`src/rtl/mips_multicycle_sequencer.sv`:
```
// Multi-cycle phase sequencer for the 8-bit MIPS datapath: FETCH/DECODE/EXEC/MEM/WB with a tick prescaler.
// Optional single-step input enabled by defining MIPS_SEQ_STEP_EN.
module mips_multicycle_sequencer #(
   parameter int TICK_DIV = 4,
   parameter int CNT_W    = 8
) (
   input  logic             Clk,
   input  logic             Reset,
   input  logic             run,
   input  logic             halt_req,
`ifdef MIPS_SEQ_STEP_EN
   input  logic             step,
`endif
   input  logic [1:0]       instr_op,
   output logic             ir_load,
   output logic             pc_en,
   output logic             pc_sel,
   output logic             reg_dst,
   output logic             alu_src,
   output logic             alu_op,
   output logic             mem_read,
   output logic             mem_write,
   output logic             mem_to_reg,
   output logic             reg_write,
   output logic             busy,
   output logic [2:0]       state,
   output logic [CNT_W-1:0] instr_count
);
   localparam int PW = (TICK_DIV > 1) ? $clog2(TICK_DIV) : 1;
   localparam logic [PW-1:0] LAST = PW'(TICK_DIV - 1);

   localparam logic [1:0] OP_ADD = 2'b00;
   localparam logic [1:0] OP_LW  = 2'b01;
   localparam logic [1:0] OP_SW  = 2'b10;
   localparam logic [1:0] OP_J   = 2'b11;

   typedef enum logic [2:0] {
      IDLE   = 3'd0,
      FETCH  = 3'd1,
      DECODE = 3'd2,
      EXEC   = 3'd3,
      MEM    = 3'd4,
      WB     = 3'd5
   } state_t;

   state_t           state_reg, state_next;
   logic [PW-1:0]    cnt_reg;
   logic [1:0]       op_reg, op_next;
   logic [CNT_W-1:0] count_reg, count_next;
   logic             tick, terminal, active, count_en;
   logic             step_pend_reg, single_reg;

`ifdef MIPS_SEQ_STEP_EN
   logic step_q_reg, step_qq_reg;

   // A step edge is only armed from IDLE with run low; edges while busy are discarded.
   always_ff @(posedge Clk or negedge Reset) begin
      if (!Reset) begin
         step_q_reg    <= 1'b0;
         step_qq_reg   <= 1'b0;
         step_pend_reg <= 1'b0;
         single_reg    <= 1'b0;
      end else begin
         step_q_reg  <= step;
         step_qq_reg <= step_q_reg;
         if (state_reg != IDLE)
            step_pend_reg <= 1'b0;
         else if (step_q_reg && !step_qq_reg && !run)
            step_pend_reg <= 1'b1;
         if (state_reg == IDLE)
            single_reg <= step_pend_reg && !(run && !halt_req);
      end
   end
`else
   assign step_pend_reg = 1'b0;
   assign single_reg    = 1'b0;
`endif

   assign tick     = (cnt_reg == LAST);
   assign active   = (state_reg == DECODE) || (state_reg == EXEC) ||
                     (state_reg == MEM)    || (state_reg == WB);
   assign busy     = active || (state_reg == FETCH);
   assign count_en = busy || run || step_pend_reg;

   always_ff @(posedge Clk or negedge Reset) begin
      if (!Reset) begin
         state_reg <= IDLE;
         cnt_reg   <= '0;
         op_reg    <= OP_ADD;
         count_reg <= '0;
      end else begin
         state_reg <= state_next;
         op_reg    <= op_next;
         count_reg <= count_next;
         if (!count_en || cnt_reg == LAST)
            cnt_reg <= '0;
         else
            cnt_reg <= cnt_reg + 1'b1;
      end
   end

   always_comb begin
      state_next = state_reg;
      op_next    = op_reg;
      count_next = count_reg;
      terminal   = 1'b0;
      case (state_reg)
         IDLE: begin
            if (tick && ((run && !halt_req) || step_pend_reg))
               state_next = FETCH;
         end
         FETCH: begin
            if (tick) begin
               op_next    = instr_op;
               state_next = DECODE;
            end
         end
         DECODE: begin
            if (tick)
               state_next = EXEC;
         end
         EXEC: begin
            if (tick) begin
               if (op_reg == OP_ADD)
                  state_next = WB;
               else if (op_reg == OP_J)
                  terminal = 1'b1;
               else
                  state_next = MEM;
            end
         end
         MEM: begin
            if (tick) begin
               if (op_reg == OP_LW)
                  state_next = WB;
               else
                  terminal = 1'b1;
            end
         end
         WB: terminal = tick;
         default: state_next = IDLE;
      endcase
      // run/halt_req only matter at instruction boundaries.
      if (terminal) begin
         count_next = count_reg + 1'b1;
         state_next = (run && !halt_req && !single_reg) ? FETCH : IDLE;
      end
   end

   assign ir_load     = (state_reg == FETCH);
   assign reg_dst     = active && (op_reg == OP_ADD);
   assign alu_op      = active && (op_reg == OP_ADD);
   assign alu_src     = active && ((op_reg == OP_LW) || (op_reg == OP_SW));
   assign mem_to_reg  = active && (op_reg == OP_LW);
   assign mem_read    = (op_reg == OP_LW) && ((state_reg == MEM) || (state_reg == WB));
   assign pc_sel      = (op_reg == OP_J) && (state_reg == EXEC);
   assign mem_write   = (op_reg == OP_SW) && (state_reg == MEM) && tick;
   assign reg_write   = (state_reg == WB) && tick &&
                        ((op_reg == OP_ADD) || (op_reg == OP_LW));
   assign pc_en       = terminal;
   assign state       = state_reg;
   assign instr_count = count_reg;
endmodule

```
`config.mk`:
```
export PLATFORM = ihp-sg13g2
export DESIGN_NAME = mips_multicycle_sequencer
export DESIGN_NICKNAME = d
export VERILOG_FILES = /design/src/rtl/mips_multicycle_sequencer.sv
export SDC_FILE = /design/constraint.sdc
export NUM_CORES = 1
export LEC_CHECK = 0
export ABC_AREA = 1
export BUFFER_PORTS_ARGS = -buffer_cell sg13g2_buf_2
export CAP_MARGIN = 40
export CORE_AREA = 18 18 81 84
export DETAILED_ROUTE_END_ITERATION = 7
export DIE_AREA = 0 0 99 102
export PLACE_DENSITY_LB_ADDON = 0.05
export SLEW_MARGIN = 20
export SYNTH_ARGS = -nofsm -noshare
export SYNTH_HDL_FRONTEND = slang
export SYNTH_SLANG_ARGS = --single-unit
```
`constraint.sdc`:
```
create_clock -name Clk -period 1.6 [get_ports Clk]
set_input_delay 0.32 -clock Clk [delete_from_list [all_inputs] [get_ports Clk]]
set_output_delay 0.32 -clock Clk [all_outputs]
set_load 0.01 [all_outputs]
```
`ihp-sg13g2_excerpts/config.mk`:
```
# Some lines of ihp-sg13g2/config.mk
# The design's config.mk overrides what is set with ?=.
export DONT_USE_CELLS += \
sg13g2_lgcp_1 \
sg13g2_sighold \
sg13g2_slgcp_1 \
sg13g2_dfrbp_2
export IO_PLACER_V ?= Metal2
export IO_PLACER_H ?= Metal3
export CORE_MARGIN ?= 17.5
export PLACE_DENSITY ?= 0.65
export MIN_ROUTING_LAYER    ?= Metal2
export MAX_ROUTING_LAYER    ?= Metal5
```
`ihp-sg13g2_excerpts/tech.lef`:
```
# Some lines of ihp-sg13g2/lef/sg13g2_tech.lef
LAYER Metal1
  TYPE ROUTING ;
  DIRECTION HORIZONTAL ;
  PITCH 0.42 ;
  WIDTH 0.16 ;
END Metal1
LAYER Metal2
  TYPE ROUTING ;
  DIRECTION VERTICAL ;
  PITCH 0.48 ;
  WIDTH 0.20 ;
END Metal2
LAYER Metal3
  TYPE ROUTING ;
  DIRECTION HORIZONTAL ;
  PITCH 0.42 ;
  WIDTH 0.20 ;
END Metal3
LAYER Metal4
  TYPE ROUTING ;
  DIRECTION VERTICAL ;
  PITCH 0.48 ;
  WIDTH 0.20 ;
END Metal4
LAYER Metal5
  TYPE ROUTING ;
  DIRECTION HORIZONTAL ;
  PITCH 0.42 ;
  WIDTH 0.20 ;
END Metal5
# Some lines of ihp-sg13g2/lef/sg13g2_stdcell.lef
SITE CoreSite
  CLASS CORE ;
  SIZE 0.48 BY 3.78 ;
END CoreSite
```
`ihp-sg13g2_excerpts/setRC.tcl`:
```
# Some lines of ihp-sg13g2/setRC.tcl
# kohm/um and pF/um, for estimates until the routed wires are extracted.
set_layer_rc -layer Metal2 -resistance 2.53519E-03 -capacitance 1.69121E-04
set_layer_rc -layer Metal3 -resistance 1.54329E-03 -capacitance 1.82832E-04
set_layer_rc -layer Metal4 -resistance 6.31424E-04 -capacitance 1.66454E-04
set_layer_rc -layer Metal5 -resistance 6.84051E-04 -capacitance 8.57431E-05
set_wire_rc -signal -resistance 2.07259E-03 -capacitance 1.73072E-04
set_wire_rc -clock -resistance 2.48603E-03 -capacitance 1.44812E-04
```
`ihp-sg13g2_excerpts/cells.lib`:
```
/* Excerpt of the cell library that the flow read, with its values unchanged. It holds, for a
   selection of cell families, the type with the most instances after synthesis of the first run.
   Some cells of the worst setup path after synthesis of the first run are included. Some of that
   path's arcs have their delay table, with only the index points near the path's slews and loads.
   Everything else is left out. */
/* ihp-sg13g2/lib/sg13g2_stdcell_typ_1p20V_25C.lib */
library (sg13g2_stdcell_typ_1p20V_25C) {
  delay_model : table_lookup;
  capacitive_load_unit (1,pf);
  leakage_power_unit : "1pW";
  time_unit : "1ns";
  voltage_unit : "1V";
  nom_temperature : 25;
  nom_voltage : 1.2;
  operating_conditions (sg13g2_stdcell_typ_1p20V_25C) {
    process : 1;
    temperature : 25;
    voltage : 1.2;
  }
  lu_table_template (TIMING_DELAY_7x7ds1) {
    variable_1 : input_net_transition;
    variable_2 : total_output_net_capacitance;
  }
  cell (sg13g2_dfrbpq_1) {
    area : 48.9888;
    cell_leakage_power : 510.516;
    pin (Q) {
      direction : "output";
      function : "IQ";
      timing () {
        related_pin : "CLK";
        timing_sense : non_unate;
        timing_type : rising_edge;
        cell_rise (TIMING_DELAY_7x7ds1) {
          index_1 ("0.0186, 0.0966");
          index_2 ("0.0234, 0.039, 0.0648, 0.108");
          values ( \
            "0.221556, 0.264872, 0.336742, 0.456284", \
            "0.259702, 0.303134, 0.374646, 0.494267" \
          );
        }
      }
    }
    pin (CLK) {
      direction : "input";
      capacitance : 0.00276968;
    }
    pin (D) {
      direction : "input";
      capacitance : 0.00141962;
    }
    pin (RESET_B) {
      direction : "input";
      capacitance : 0.00508666;
    }
    ff (IQ,IQN) {
      clear : "RESET_B'";
      clocked_on : "CLK";
      next_state : "D";
    }
  }
  cell (sg13g2_inv_1) {
    area : 5.4432;
    cell_leakage_power : 63.0032;
    pin (Y) {
      direction : "output";
      function : "!(A)";
    }
    pin (A) {
      direction : "input";
      capacitance : 0.00286745;
    }
  }
  cell (sg13g2_inv_4) {
    area : 10.8864;
    pin (Y) {
      direction : "output";
      function : "!(A)";
      timing () {
        related_pin : "A";
        timing_sense : negative_unate;
        timing_type : combinational;
        cell_fall (TIMING_DELAY_7x7ds1) {
          index_1 ("0.0966, 0.174, 0.3294");
          index_2 ("0.001, 0.0936");
          values ( \
            "0.0319803, 0.117677", \
            "0.0399339, 0.151627", \
            "0.0498548, 0.202455" \
          );
        }
      }
    }
    pin (A) {
      direction : "input";
      capacitance : 0.0112211;
    }
  }
  cell (sg13g2_nand2_1) {
    area : 7.2576;
    cell_leakage_power : 81.2456;
    pin (Y) {
      direction : "output";
      function : "!(A*B)";
    }
    pin (A) {
      direction : "input";
      capacitance : 0.00288593;
    }
    pin (B) {
      direction : "input";
      capacitance : 0.00297812;
    }
  }
  cell (sg13g2_nand2_2) {
    area : 10.8864;
    pin (Y) {
      direction : "output";
      function : "!(A*B)";
      timing () {
        related_pin : "A";
        timing_sense : negative_unate;
        timing_type : combinational;
        cell_fall (TIMING_DELAY_7x7ds1) {
          index_1 ("0.0186, 0.0966");
          index_2 ("0.001, 0.0468");
          values ( \
            "0.027759, 0.128487", \
            "0.0486642, 0.169885" \
          );
        }
      }
    }
    pin (A) {
      direction : "input";
      capacitance : 0.00559162;
    }
    pin (B) {
      direction : "input";
      capacitance : 0.00571313;
    }
  }
  cell (sg13g2_nor2_1) {
    area : 7.2576;
    cell_leakage_power : 82.9235;
    pin (Y) {
      direction : "output";
      function : "!(A+B)";
      timing () {
        related_pin : "B";
        timing_sense : negative_unate;
        timing_type : combinational;
        cell_rise (TIMING_DELAY_7x7ds1) {
          index_1 ("0.0186, 0.0966");
          index_2 ("0.001, 0.0234, 0.039");
          values ( \
            "0.0354437, 0.167884, 0.257977", \
            "0.0583183, 0.203188, 0.293381" \
          );
        }
      }
    }
    pin (A) {
      direction : "input";
      capacitance : 0.00304068;
    }
    pin (B) {
      direction : "input";
      capacitance : 0.00291906;
    }
  }
  cell (sg13g2_nor2_2) {
    area : 10.8864;
    pin (Y) {
      direction : "output";
      function : "!(A+B)";
      timing () {
        related_pin : "B";
        timing_sense : negative_unate;
        timing_type : combinational;
        cell_rise (TIMING_DELAY_7x7ds1) {
          index_1 ("0.0186, 0.0966");
          index_2 ("0.001, 0.0234, 0.039");
          values ( \
            "0.0310609, 0.0993172, 0.144975", \
            "0.0515849, 0.133242, 0.179925" \
          );
        }
      }
    }
    pin (A) {
      direction : "input";
      capacitance : 0.00580332;
    }
    pin (B) {
      direction : "input";
      capacitance : 0.00560432;
    }
  }
}
```
# Cells and area after synthesis of the first run, for the excerpt's cell types

Instances and area:

| cell             | count | area of all instances (um2) |
|---|---|---|
| nand2_1          | 24    | 174.2 |
| nor2_1           | 16    | 116.1 |
| dfrbpq_1         | 15    | 734.8 |
| inv_1            | 15    | 81.6 |
| nand2_2          | 8     | 87.1 |
| nor2_2           | 3     | 32.7 |
| inv_4            | 2     | 21.8 |
| other types (15) | 41    | 424.6 |
| all cells        | 124   | 1672.9 |

# Slew, load and delay along the worst setup path after synthesis of the first run

OpenSTA, ideal clock, no wires.

Path type: register to output
Clock arrival at the launching flip-flop: 0.0000 ns

Arcs:

| cell     | pins   | transitions | input transition (ns) | fanout | load (pF) | cell delay (ns) | output arrival (ns) |
|---|---|---|---|---|---|---|---|
| dfrbpq_1 | CLK->Q | rise->rise  | 0.0000                | 9      | 0.0456    | 0.2740          | 0.2740 |
| inv_4    | A->Y   | rise->fall  | 0.1919                | 2      | 0.0083    | 0.0502          | 0.3243 |
| nor2_2   | B->Y   | fall->rise  | 0.0376                | 2      | 0.0087    | 0.0606          | 0.3849 |
| nand2_2  | A->Y   | rise->fall  | 0.0640                | 2      | 0.0051    | 0.0500          | 0.4349 |
| nor2_1   | B->Y   | fall->rise  | 0.0404                | 2      | 0.0172    | 0.1402          | 0.5751 |
| inv_4    | A->Y   | rise->fall  | 0.1602                | 4      | 0.0141    | 0.0536          | 0.6287 |
| nor2_1   | B->Y   | fall->rise  | 0.0388                | 1      | 0.0100    | 0.0959          | 0.7246 |

Arrival time: 0.7246 ns
Data required time: 1.2800 ns
Path slack: 0.5554 ns

==> flow_summary.ini, run 1 <==
[outcome]
outcome = finished, final reports clean

[setup_path]
path_delay_family = simple AND/OR/NAND/NOR gates
cp.arrival_ns = 1.07
crit_required_ns = 1.28
r2r_start = state[1]$_DFFE_PN0P_
crit_path_cell_trace = nand3_1, a21oi_2, nand2_2, nand2_2, buf_2
critPathBufInv = 1
worstSetupStartpointType = register
r2r.worst_path.cells = 8
criticalPathCategory = reg2out
worst_r2r_endpoint = state[0]$_DFFE_PN0P_
worstSetupEndpointType = output port
critPathMostFrequentCell = sg13g2_nand2_2
critical_path_peak_fanout = 8
setup.reg_to_reg.worst_slack_ns = 0.50
slowest_delay_ns = 0.29
slowest_stage_cell_on_the_critical_path = sg13g2_dfrbpq_1

[timing]
max_freq_mhz = 721
max_fanout_violation_count = 0
report.final.slew_viol_count = 0
headroom_to_the_max_slew_limit = 0.898
timing.clock.skew_ns = 0.00833
tightest_slew_ns = 0.256
setup_viol = 0
hold_viol_final = 0
timing.final.crit_period_ns = 1.39
fin_crit_sh = 0.866
fin_setup_tns_ns = 0
rsz0062_at_grt = no

[flow_run]
maxCapViolCount = 0

[synthesis]
synthCells = 124
synth.ff_latch_count = 15
avgSynthCellArea_um2 = 13.5
synthTopCellsByArea = sg13g2_dfrbpq_1, sg13g2_nand2_1, sg13g2_nor2_1
yosys.area.top_type_share = 0.439
yosys_warns = 1
synth_area_um2 = 1670
synth_nets = 130
yosys.area.top_type = sg13g2_dfrbpq_1
synth_cell_type_count = 22
yosysSeqAreaShare = 0.439

[placed_design]
dpl.cell_count = 152
place.detailed.hpwl_um = 2700
io_buffer_count = 27
place.gp.congestion = 0.519

[grt]
number_of_antenna_violations_at_the_first_check_in_global_routing = 0
grt.overflow.total = 0
gr_usage_total = 0.0491
grt_max_degree = 9
via_count_of_the_first_global_routing_pass = 835
grt_pass1_wl_um = 5290

[die]
die-area_um2 = 10100
die-height_um = 102
floorplan.rows = 17
die_x_um = 99
taps = 0
pin_count = 28
initial_utilization = 0.417
fp.coreArea_um2 = 4010

[route]
initialDrtViolationCount = 49
detail_route.vias_per_cell = 5.23
route.detailed.wl_per_inst_um = 21.1
detail-route-antenna-nets = 0
remaining_drc_errors = 0
drt_first_pass_iters = 4
drt_wl_total_um = 3330
dr_total_vias = 827

[clock_network]
cts_tree = built
cts_num_sinks = 15
clk_path_buf_depth = 2
post_cts_hold_buffer_count = 0
clk_latency_ns = 0.18
post_cts_resized = 0
tritoncts.num_buffers = 5
cts.repair_timing.setup_buffer_count = 0
h-tree-depth = 2
cts.reportedPaths.clkPinSlew_ns = 0.05
cts-root-buf = sg13g2_buf_2

[worst_hold_path]
timing.hold.worst.class = reg2reg
worst_hold_path.num_cells = 1
hold_end = instr_count[5]$_DFFE_PN0P_
min-delay-start = instr_count[5]$_DFFE_PN0P_

[power_and_ir_drop]
power.leakage_uw = 0.130
worst_vdd_drop_uv = 4500
total_power_divided_by_cell_area_nw_per_um2 = 719

[layout]
final_layout_size_suffix_gt1_frac = 0.329
areaGrowthSynthToFinish_pct = 18.1
final_cell_mix = sg13g2_buf_2, sg13g2_nand2_1, sg13g2_inv_1, sg13g2_nor2_1, sg13g2_dfrbpq_1
largest_register_ffs = 8
layout_commonest_cell = sg13g2_buf_2
nNetsFinal = 165
antenna_cells_inserted = 0
final_cell_count_no_fill = 158
layout.filler_cells = 269
layout make-up:
type	count	area, µm²	share of cell area
Clock buffer	5	45.4	0.0230
Clock inverter	1	5.44	0.00275
Inverter	18	111	0.0560
Multi-Input combinational cell	90	820	0.415
Sequential cell	15	735	0.372
Timing Repair Buffer	29	259	0.131
metal layers:
| metal | vias to the layer above | wire, µm | global-route usage |
|---|---|---|---|
| Metal1 | 464 | - | - |
| Metal3 | 4 | 1490 | 0.0758 |
| Metal2 | 359 | 1830 | 0.126 |
| Metal5 | - | 0 | 0 |
| Metal4 | 0 | 9 | 0 |
power by group:
group	switching [µW]	total (µW)	internal [µW]
combinational	329	549	219
clock	84.8	149	63.6
sequential	75.7	724	648
worst reg2reg max path, stage delays in order, from the launching register on:
cell	delay, ns
sg13g2_dfrbpq_1	0.29
sg13g2_nand3_1	0.19
sg13g2_nor2_1	0.13
sg13g2_nor2b_1	0.07
sg13g2_nand2_2	0.04
sg13g2_nand3_1	0.12
sg13g2_nand2_2	0.06
sg13g2_nand2_1	0.05
sg13g2_nand2_1	0.04
synth_stat cells:
| cell type | number |
|---|---|
| sg13g2_nor2_2 | 3 |
| sg13g2_nor3_1 | 3 |
| sg13g2_xor2_1 | 2 |
| sg13g2_nand2_2 | 8 |
| sg13g2_nand2_1 | 24 |
| sg13g2_nand2b_1 | 2 |
| sg13g2_nand3_1 | 10 |
| sg13g2_inv_4 | 2 |
| sg13g2_nor2b_2 | 2 |
| sg13g2_nor2_1 | 16 |
| sg13g2_o21ai_1 | 2 |
| sg13g2_and2_1 | 1 |
| sg13g2_nand4_1 | 1 |
| sg13g2_a21oi_1 | 6 |
| sg13g2_inv_1 | 15 |
| sg13g2_buf_1 | 1 |
| sg13g2_xnor2_1 | 2 |
| sg13g2_a21oi_2 | 2 |
| sg13g2_dfrbpq_1 | 15 |
| sg13g2_nor3_2 | 2 |
| sg13g2_nor2b_1 | 4 |
| sg13g2_inv_2 | 1 |
worst max path at each step:
stage,from,to,slack (ns),depth (start not counted)
after floorplan,state[2]$_DFFE_PN0P_,reg_write,0.56,6
after global placement,state[2]$_DFFE_PN0P_,pc_en,0.45,7
after detailed placement,state[1]$_DFFE_PN0P_,pc_en,0.43,5
after CTS,state[1]$_DFFE_PN0P_,pc_en,0.20,5
after global routing,state[1]$_DFFE_PN0P_,pc_en,0.1,5
final,state[1]$_DFFE_PN0P_,pc_en,0.21,5
through the flow:
| step | total power (µW) | setup slack, ns | util | hold WS [ns] | cell area, µm² |
|---|---|---|---|---|---|
| after detailed placement | 1280 | 0.427 | 0.480 | 0.280 | 1930 |
| after floorplan | 1090 | 0.555 | - | 0.257 | 1670 |
| after CTS | 1440 | 0.205 | 0.493 | 0.294 | 1980 |
| after global routing | 1530 | 0.0991 | 0.493 | 0.287 | 1980 |
| final | 1420 | 0.214 | 0.493 | 0.288 | 1980 |
| after global placement | 1280 | 0.445 | 0.480 | 0.276 | 1930 |
cells by family (layout without fill, tap and decap cells):
logic type,count (synthesis),count (layout),share of synthesized area
buffers and inverters,19,53,0.0705
xor gates and xnor gates,4,4,0.0347
AOI/OAI and AO/OA,10,10,0.0607
DFF,15,15,0.439
and+or+nand+nor,76,76,0.395
Note: power is estimated with default switching activity, not from simulation.
==> inputs of run 2 (changes only) <==
--- a/config.mk
+++ b/config.mk
@@ -12,6 +12,7 @@
 export DETAILED_ROUTE_END_ITERATION = 7
 export DIE_AREA = 0 0 99 102
 export PLACE_DENSITY_LB_ADDON = 0.05
+export RECOVER_POWER = 50
 export SLEW_MARGIN = 20
 export SYNTH_ARGS = -nofsm -noshare
 export SYNTH_HDL_FRONTEND = slang
==> constraint.sdc (replaced) <==
create_clock -name Clk -period 1.4 [get_ports Clk]
set_input_delay 0.28 -clock Clk [delete_from_list [all_inputs] [get_ports Clk]]
set_output_delay 0.28 -clock Clk [all_outputs]
set_load 0.01 [all_outputs]
==> run 2 against run 1 <==
Compared with the run above:
- routed wire length rose by 0.12%
- clock-buffer cell count did not move
- global-route usage did not move
- clock power rose by 14%
- non-clock buffer count did not move
- first-iteration DRC count fell by 18%
- sequential power rose by 15%
- critical path depth rose by 1
==> flow_summary.ini, run 2 (synthesis results as in run 1) <==
[power_and_ir_drop]
p_total_uw = 1620
p_comb_frac = 0.382
share_clk_of_total_power = 0.105
seqPwrFrac = 0.513
power.leakage_uw = 0.128
worst_vdd_drop_uv = 5210
switching_share = 0.344
total_power_divided_by_cell_area_nw_per_um2 = 827
power.net_switching_uw = 559
intPower_uw = 1070

[timing]
rsz0062_at_grt = no
max_freq_mhz = 785
timing.final.crit_period_ns = 1.27
timing.clock.skew_ns = 0.00913
hold_viol_final = 0
headroom_to_the_max_slew_limit = 0.899
max_fanout_violation_count = 0
report.final.slew_viol_count = 0
tightest_slew_ns = 0.254
fin_setup_tns_ns = 0
setup_viol = 0
fin_crit_sh = 0.910

[setup_path]
critPathMostFrequentCell = sg13g2_nand2_2
cp.arrival_ns = 0.99
critPathBufInv = 1
slowest_delay_ns = 0.24
slowest_stage_cell_on_the_critical_path = sg13g2_dfrbpq_2
criticalPathCategory = reg2out
path_delay_family = simple AND/OR/NAND/NOR gates
worstSetupEndpointType = output port
worstSetupStartpointType = register
crit_path_cell_trace = nor2_2, nand2_1, a21oi_2, nand2_2, nand2_2, buf_2
critical_path_peak_fanout = 8
crit_required_ns = 1.12

[die]
initial_utilization = 0.417
floorplan.rows = 17
die-height_um = 102
fp.coreArea_um2 = 4010
pin_count = 28
die-area_um2 = 10100
taps = 0
die_x_um = 99

[grt]
grt_pass1_wl_um = 5290
via_count_of_the_first_global_routing_pass = 835
grt.overflow.total = 0
gr_usage_total = 0.0491
grt_max_degree = 9
number_of_antenna_violations_at_the_first_check_in_global_routing = 0

[clock_network]
cts.reportedPaths.clkPinSlew_ns = 0.05
cts_num_sinks = 15
clk_path_buf_depth = 2
cts-root-buf = sg13g2_buf_2
clk_latency_ns = 0.18
cts_tree = built
tritoncts.num_buffers = 5
h-tree-depth = 2
cts.repair_timing.setup_buffer_count = 0
post_cts_resized = 0
post_cts_hold_buffer_count = 0

[layout]
layout.core_utilization = 0.490
antenna_cells_inserted = 0
layout_commonest_cell = sg13g2_nand2_1
areaGrowthSynthToFinish_pct = 17.5
final_layout_size_suffix_gt1_frac = 0.291
nNetsFinal = 165
final_cell_mix = sg13g2_nand2_1, sg13g2_buf_2, sg13g2_inv_1, sg13g2_nor2_1, sg13g2_dfrbpq_1
layout.filler_cells = 280
largest_register_ffs = 8

[route]
dr_total_vias = 819
initialDrtViolationCount = 40
drt_first_pass_iters = 3
detail-route-antenna-nets = 0
remaining_drc_errors = 0
drt_wl_total_um = 3330
route.detailed.wl_per_inst_um = 21.1
detail_route.vias_per_cell = 5.18

[placed_design]
place.gp.congestion = 0.519
place.detailed.hpwl_um = 2700
io_buffer_count = 27

[flow_run]
maxCapViolCount = 0

[worst_hold_path]
timing.hold.worst.class = in2reg

[outcome]
outcome = finished, final reports clean
==> run 2: changes by cell type in the layout (fill, tap and decap cells not counted) <==
cell	before	now
sg13g2_buf_1	2	11
sg13g2_buf_2	32	23
sg13g2_dfrbpq_2	0	3
sg13g2_dfrbpq_1	15	12
==> run 2: final cells by class <==
cell class,instances,area [µm²],area share
Clock buffer,5,45.4,0.0231
Clock inverter,1,5.44,0.00277
Inverter,18,111,0.0563
Multi-Input combinational cell,90,820,0.417
Sequential cell,15,740,0.377
Timing Repair Buffer,29,243,0.124
==> run 2: worst reg2reg max path, delay by kind of cell, from the launching register on <==
kind | cells | stage delay [ns]
and+or+nand+nor | 8 | 0.63
buffers and inverters | 1 | 0.05
DFF | 1 | 0.23
==> run 2: path summary, 6_finish.rpt <==
path,start,to,slack (ns),cells after the start
setup / recovery,state[1]$_DFFE_PN0P_,pc_en,0.13,6
hold / removal,instr_op[1],op_reg[1]$_DFFE_PN0P_,0.27,3
setup reg to reg,instr_count[0]$_DFFE_PN0P_,instr_count[7]$_DFFE_PN0P_,0.37,9
hold reg to reg,cnt_reg[0]$_DFF_PN0_,cnt_reg[0]$_DFF_PN0_,0.29,1
max in group asynchronous,Reset,instr_count[6]$_DFFE_PN0P_,0.62,2
min in group asynchronous,Reset,state[0]$_DFFE_PN0P_,0.46,1
==> run 2: through the flow <==
stage | setup slack [ns] | area, µm² | cells | hold WS (ns)
6_report | 0.125 | 1970 | 158 | 0.272
5_1_grt | 0.0214 | 1970 | 158 | 0.247
4_1_cts | 0.0446 | 1980 | 158 | 0.257
3_5_place_dp | 0.267 | 1930 | 152 | 0.280
3_3_place_gp | 0.285 | 1930 | 152 | 0.276
2_1_floorplan | 0.377 | 1670 | 124 | 0.257
==> run 2: power by group through the flow <==
stage | clock [µW] | combinational, µW | sequential (µW)
2_1_floorplan | 0 | 419 | 831
3_3_place_gp | 0 | 631 | 829
3_5_place_dp | 0 | 633 | 835
4_1_cts | 182 | 638 | 826
5_1_grt | 202 | 703 | 844
6_report | 170 | 621 | 833
==> run 2: routing by layer <==
layer,share of wire,vias to the layer above,routed length [µm],global-route usage
Metal1,-,464,-,-
Metal2,0.56,355,1860,0.126
Metal3,0.44,0,1470,0.0758
Metal4,0,0,0,0
Metal5,0,-,0,0
==> inputs of run 3 (changes only) <==
--- a/config.mk
+++ b/config.mk
@@ -11,7 +11,7 @@
 export CORE_AREA = 18 18 81 84
 export DETAILED_ROUTE_END_ITERATION = 7
 export DIE_AREA = 0 0 99 102
-export PLACE_DENSITY_LB_ADDON = 0.05
+export PLACE_DENSITY = 0.68
 export RECOVER_POWER = 50
 export SLEW_MARGIN = 20
 export SYNTH_ARGS = -nofsm -noshare
==> constraint.sdc (replaced) <==
create_clock -name Clk -period 1.4 [get_ports Clk]
set_input_delay 0.07 -clock Clk [delete_from_list [all_inputs] [get_ports Clk]]
set_output_delay 0.07 -clock Clk [all_outputs]
set_load 0.01 [all_outputs]
==> run 3 against run 2 <==
Compared with the run above:
- clock power about the same
- non-clock buffer count unchanged
- die area unchanged
- cell area decreased by 0.55%
- sequential power decreased by 1%
- flip-flop and latch count unchanged
- core utilization decreased by 0.27 points
- register-to-register slack got worse by 0.12 ns
- total power decreased by 0.87%
- critical path depth unchanged
- clock-buffer cell count unchanged
- critical path type unchanged
- highest routed layer is now Metal4
==> flow_summary.ini, run 3 (synthesis results as in run 1) <==
[die]
pin_count = 28
fp.coreArea_um2 = 4010
die_x_um = 99
die-area_um2 = 10100
initial_utilization = 0.417
taps = 0
die-height_um = 102
floorplan.rows = 17

[placed_design]
placed_area_um2 = 1930
dpl.cell_count = 152
place.detailed.hpwl_um = 2640
io_buffer_count = 27
place.gp.congestion = 0.512

[route]
detail_route.vias_per_cell = 5.36
dr_total_vias = 847
drt_first_pass_iters = 4
route.layer.metal2.wl_um = 1620
drt_wl_total_um = 3290
route.detailed.wl_per_inst_um = 20.8
metal4_wirelength_um = 73
initialDrtViolationCount = 41
remaining_drc_errors = 0
metal3WireLength_um = 1590
detail-route-antenna-nets = 0

[power_and_ir_drop]
total_power_divided_by_cell_area_nw_per_um2 = 824
share_clk_of_total_power = 0.106
power.leakage_uw = 0.131
intPower_uw = 1050
switching_share = 0.346
worst_vdd_drop_uv = 6340
seqPwrFrac = 0.509
p_comb_frac = 0.385
p_total_uw = 1610
power.net_switching_uw = 558

[timing]
timing.final.crit_period_ns = 1.19
setup_viol = 0
max_freq_mhz = 844
fin_crit_sh = 0.846
hold_viol_final = 0
rsz0062_at_grt = no
tightest_slew_ns = 0.230
fin_setup_tns_ns = 0
report.final.slew_viol_count = 0
timing.clock.skew_ns = 0.000691
headroom_to_the_max_slew_limit = 0.908
max_fanout_violation_count = 0

[layout]
nNetsFinal = 165
non_filler_cell_area_final_um2 = 1950
areaGrowthSynthToFinish_pct = 16.8
final_cell_count_no_fill = 158
final_layout_size_suffix_gt1_frac = 0.253
antenna_cells_inserted = 0
layout_commonest_cell = sg13g2_nand2_1
final_cell_mix = sg13g2_nand2_1, sg13g2_buf_2, sg13g2_inv_1, sg13g2_nor2_1, sg13g2_dfrbpq_1
largest_register_ffs = 8
layout.filler_cells = 268

[setup_path]
worstSetupStartpointType = register
criticalPathCategory = reg2out
worstSetupEndpointType = output port
setup.reg_to_reg.worst_slack_ns = 0.25
slowest_delay_ns = 0.21
crit_path_cell_trace = buf_1, nand3_1, nand2_2, nand2_2, nand2_2, buf_2
critPathBufInv = 2
critical_path_peak_fanout = 8
cp.arrival_ns = 1.12
critPathMostFrequentCell = sg13g2_nand2_2
slowest_stage_cell_on_the_critical_path = sg13g2_dfrbpq_1
path_delay_family = simple AND/OR/NAND/NOR gates
crit_required_ns = 1.33

[clock_network]
clk_path_buf_depth = 2
post_cts_hold_buffer_count = 0
cts-root-buf = sg13g2_buf_2
tritoncts.num_buffers = 5
cts.reportedPaths.clkPinSlew_ns = 0.05
h-tree-depth = 2
cts_num_sinks = 15
cts_tree = built
cts.repair_timing.setup_buffer_count = 0
clk_latency_ns = 0.18
post_cts_resized = 0

[grt]
grt.overflow.total = 0
top_usage_layer = Metal2
groute.layer.metal2.usage = 0.117
grt_max_degree = 9
gr_usage_total = 0.0493
grt_pass1_wl_um = 5260
gr-usage-metal4 = 0.00282
number_of_antenna_violations_at_the_first_check_in_global_routing = 0
groute.layer.metal3.usage = 0.0814
via_count_of_the_first_global_routing_pass = 870

[worst_hold_path]
timing.hold.worst.class = in2reg

[outcome]
outcome = finished, final reports clean

[flow_run]
maxCapViolCount = 0
[run 3: cell type report]
type / count / area [µm²] / area share
Timing Repair Buffer: 29 / 238 / 0.122
Clock buffer: 5 / 45.4 / 0.0232
Clock inverter: 1 / 5.44 / 0.00279
Inverter: 18 / 111 / 0.0566
Multi-Input combinational cell: 90 / 820 / 0.420
Sequential cell: 15 / 735 / 0.376
[run 3: path summary, 6_finish.rpt]
path / start / end / cells after the start
setup / recovery: state[2]$_DFFE_PN0P_ / pc_en / 6
hold / removal: instr_op[1] / op_reg[1]$_DFFE_PN0P_ / 3
setup reg to reg: state[2]$_DFFE_PN0P_ / state[0]$_DFFE_PN0P_ / 9
hold reg to reg: cnt_reg[0]$_DFF_PN0_ / cnt_reg[0]$_DFF_PN0_ / 1
max in group asynchronous: Reset / instr_count[7]$_DFFE_PN0P_ / 2
min in group asynchronous: Reset / op_reg[0]$_DFFE_PN0P_ / 1
[run 3: metal layers]
layer	part of all wire	vias to the layer above
Metal5	0	-
Metal4	0.022	0
Metal3	0.48	6
Metal2	0.49	374
Metal1	-	467
[run 3: worst register-to-register path, delay by kind of cell, from the launching register on]
kind	cells	stage delay, ns
AND/OR/NAND/NOR	8	0.63
flip-flops	1	0.21
buffers and inverters	1	0.19
[run 3: stage by stage]
stage	worst slack [ns]	utilization	hold WS, ns
global route	0.113	0.487	0.0445
floorplan	0.377	-	0.167
CTS	0.210	0.493	0.0563
detailed placement	0.258	0.480	0.254
finish	0.215	0.487	0.0670
global placement	0.277	0.480	0.248
[run 3: power groups by stage]
stage | clock [µW] | sequential (µW) | combinational [µW]
2_1_floorplan | 0 | 831 | 419
3_3_place_gp | 0 | 828 | 622
3_5_place_dp | 0 | 831 | 639
4_1_cts | 178 | 823 | 640
5_1_grt | 198 | 837 | 703
6_report | 170 | 821 | 620
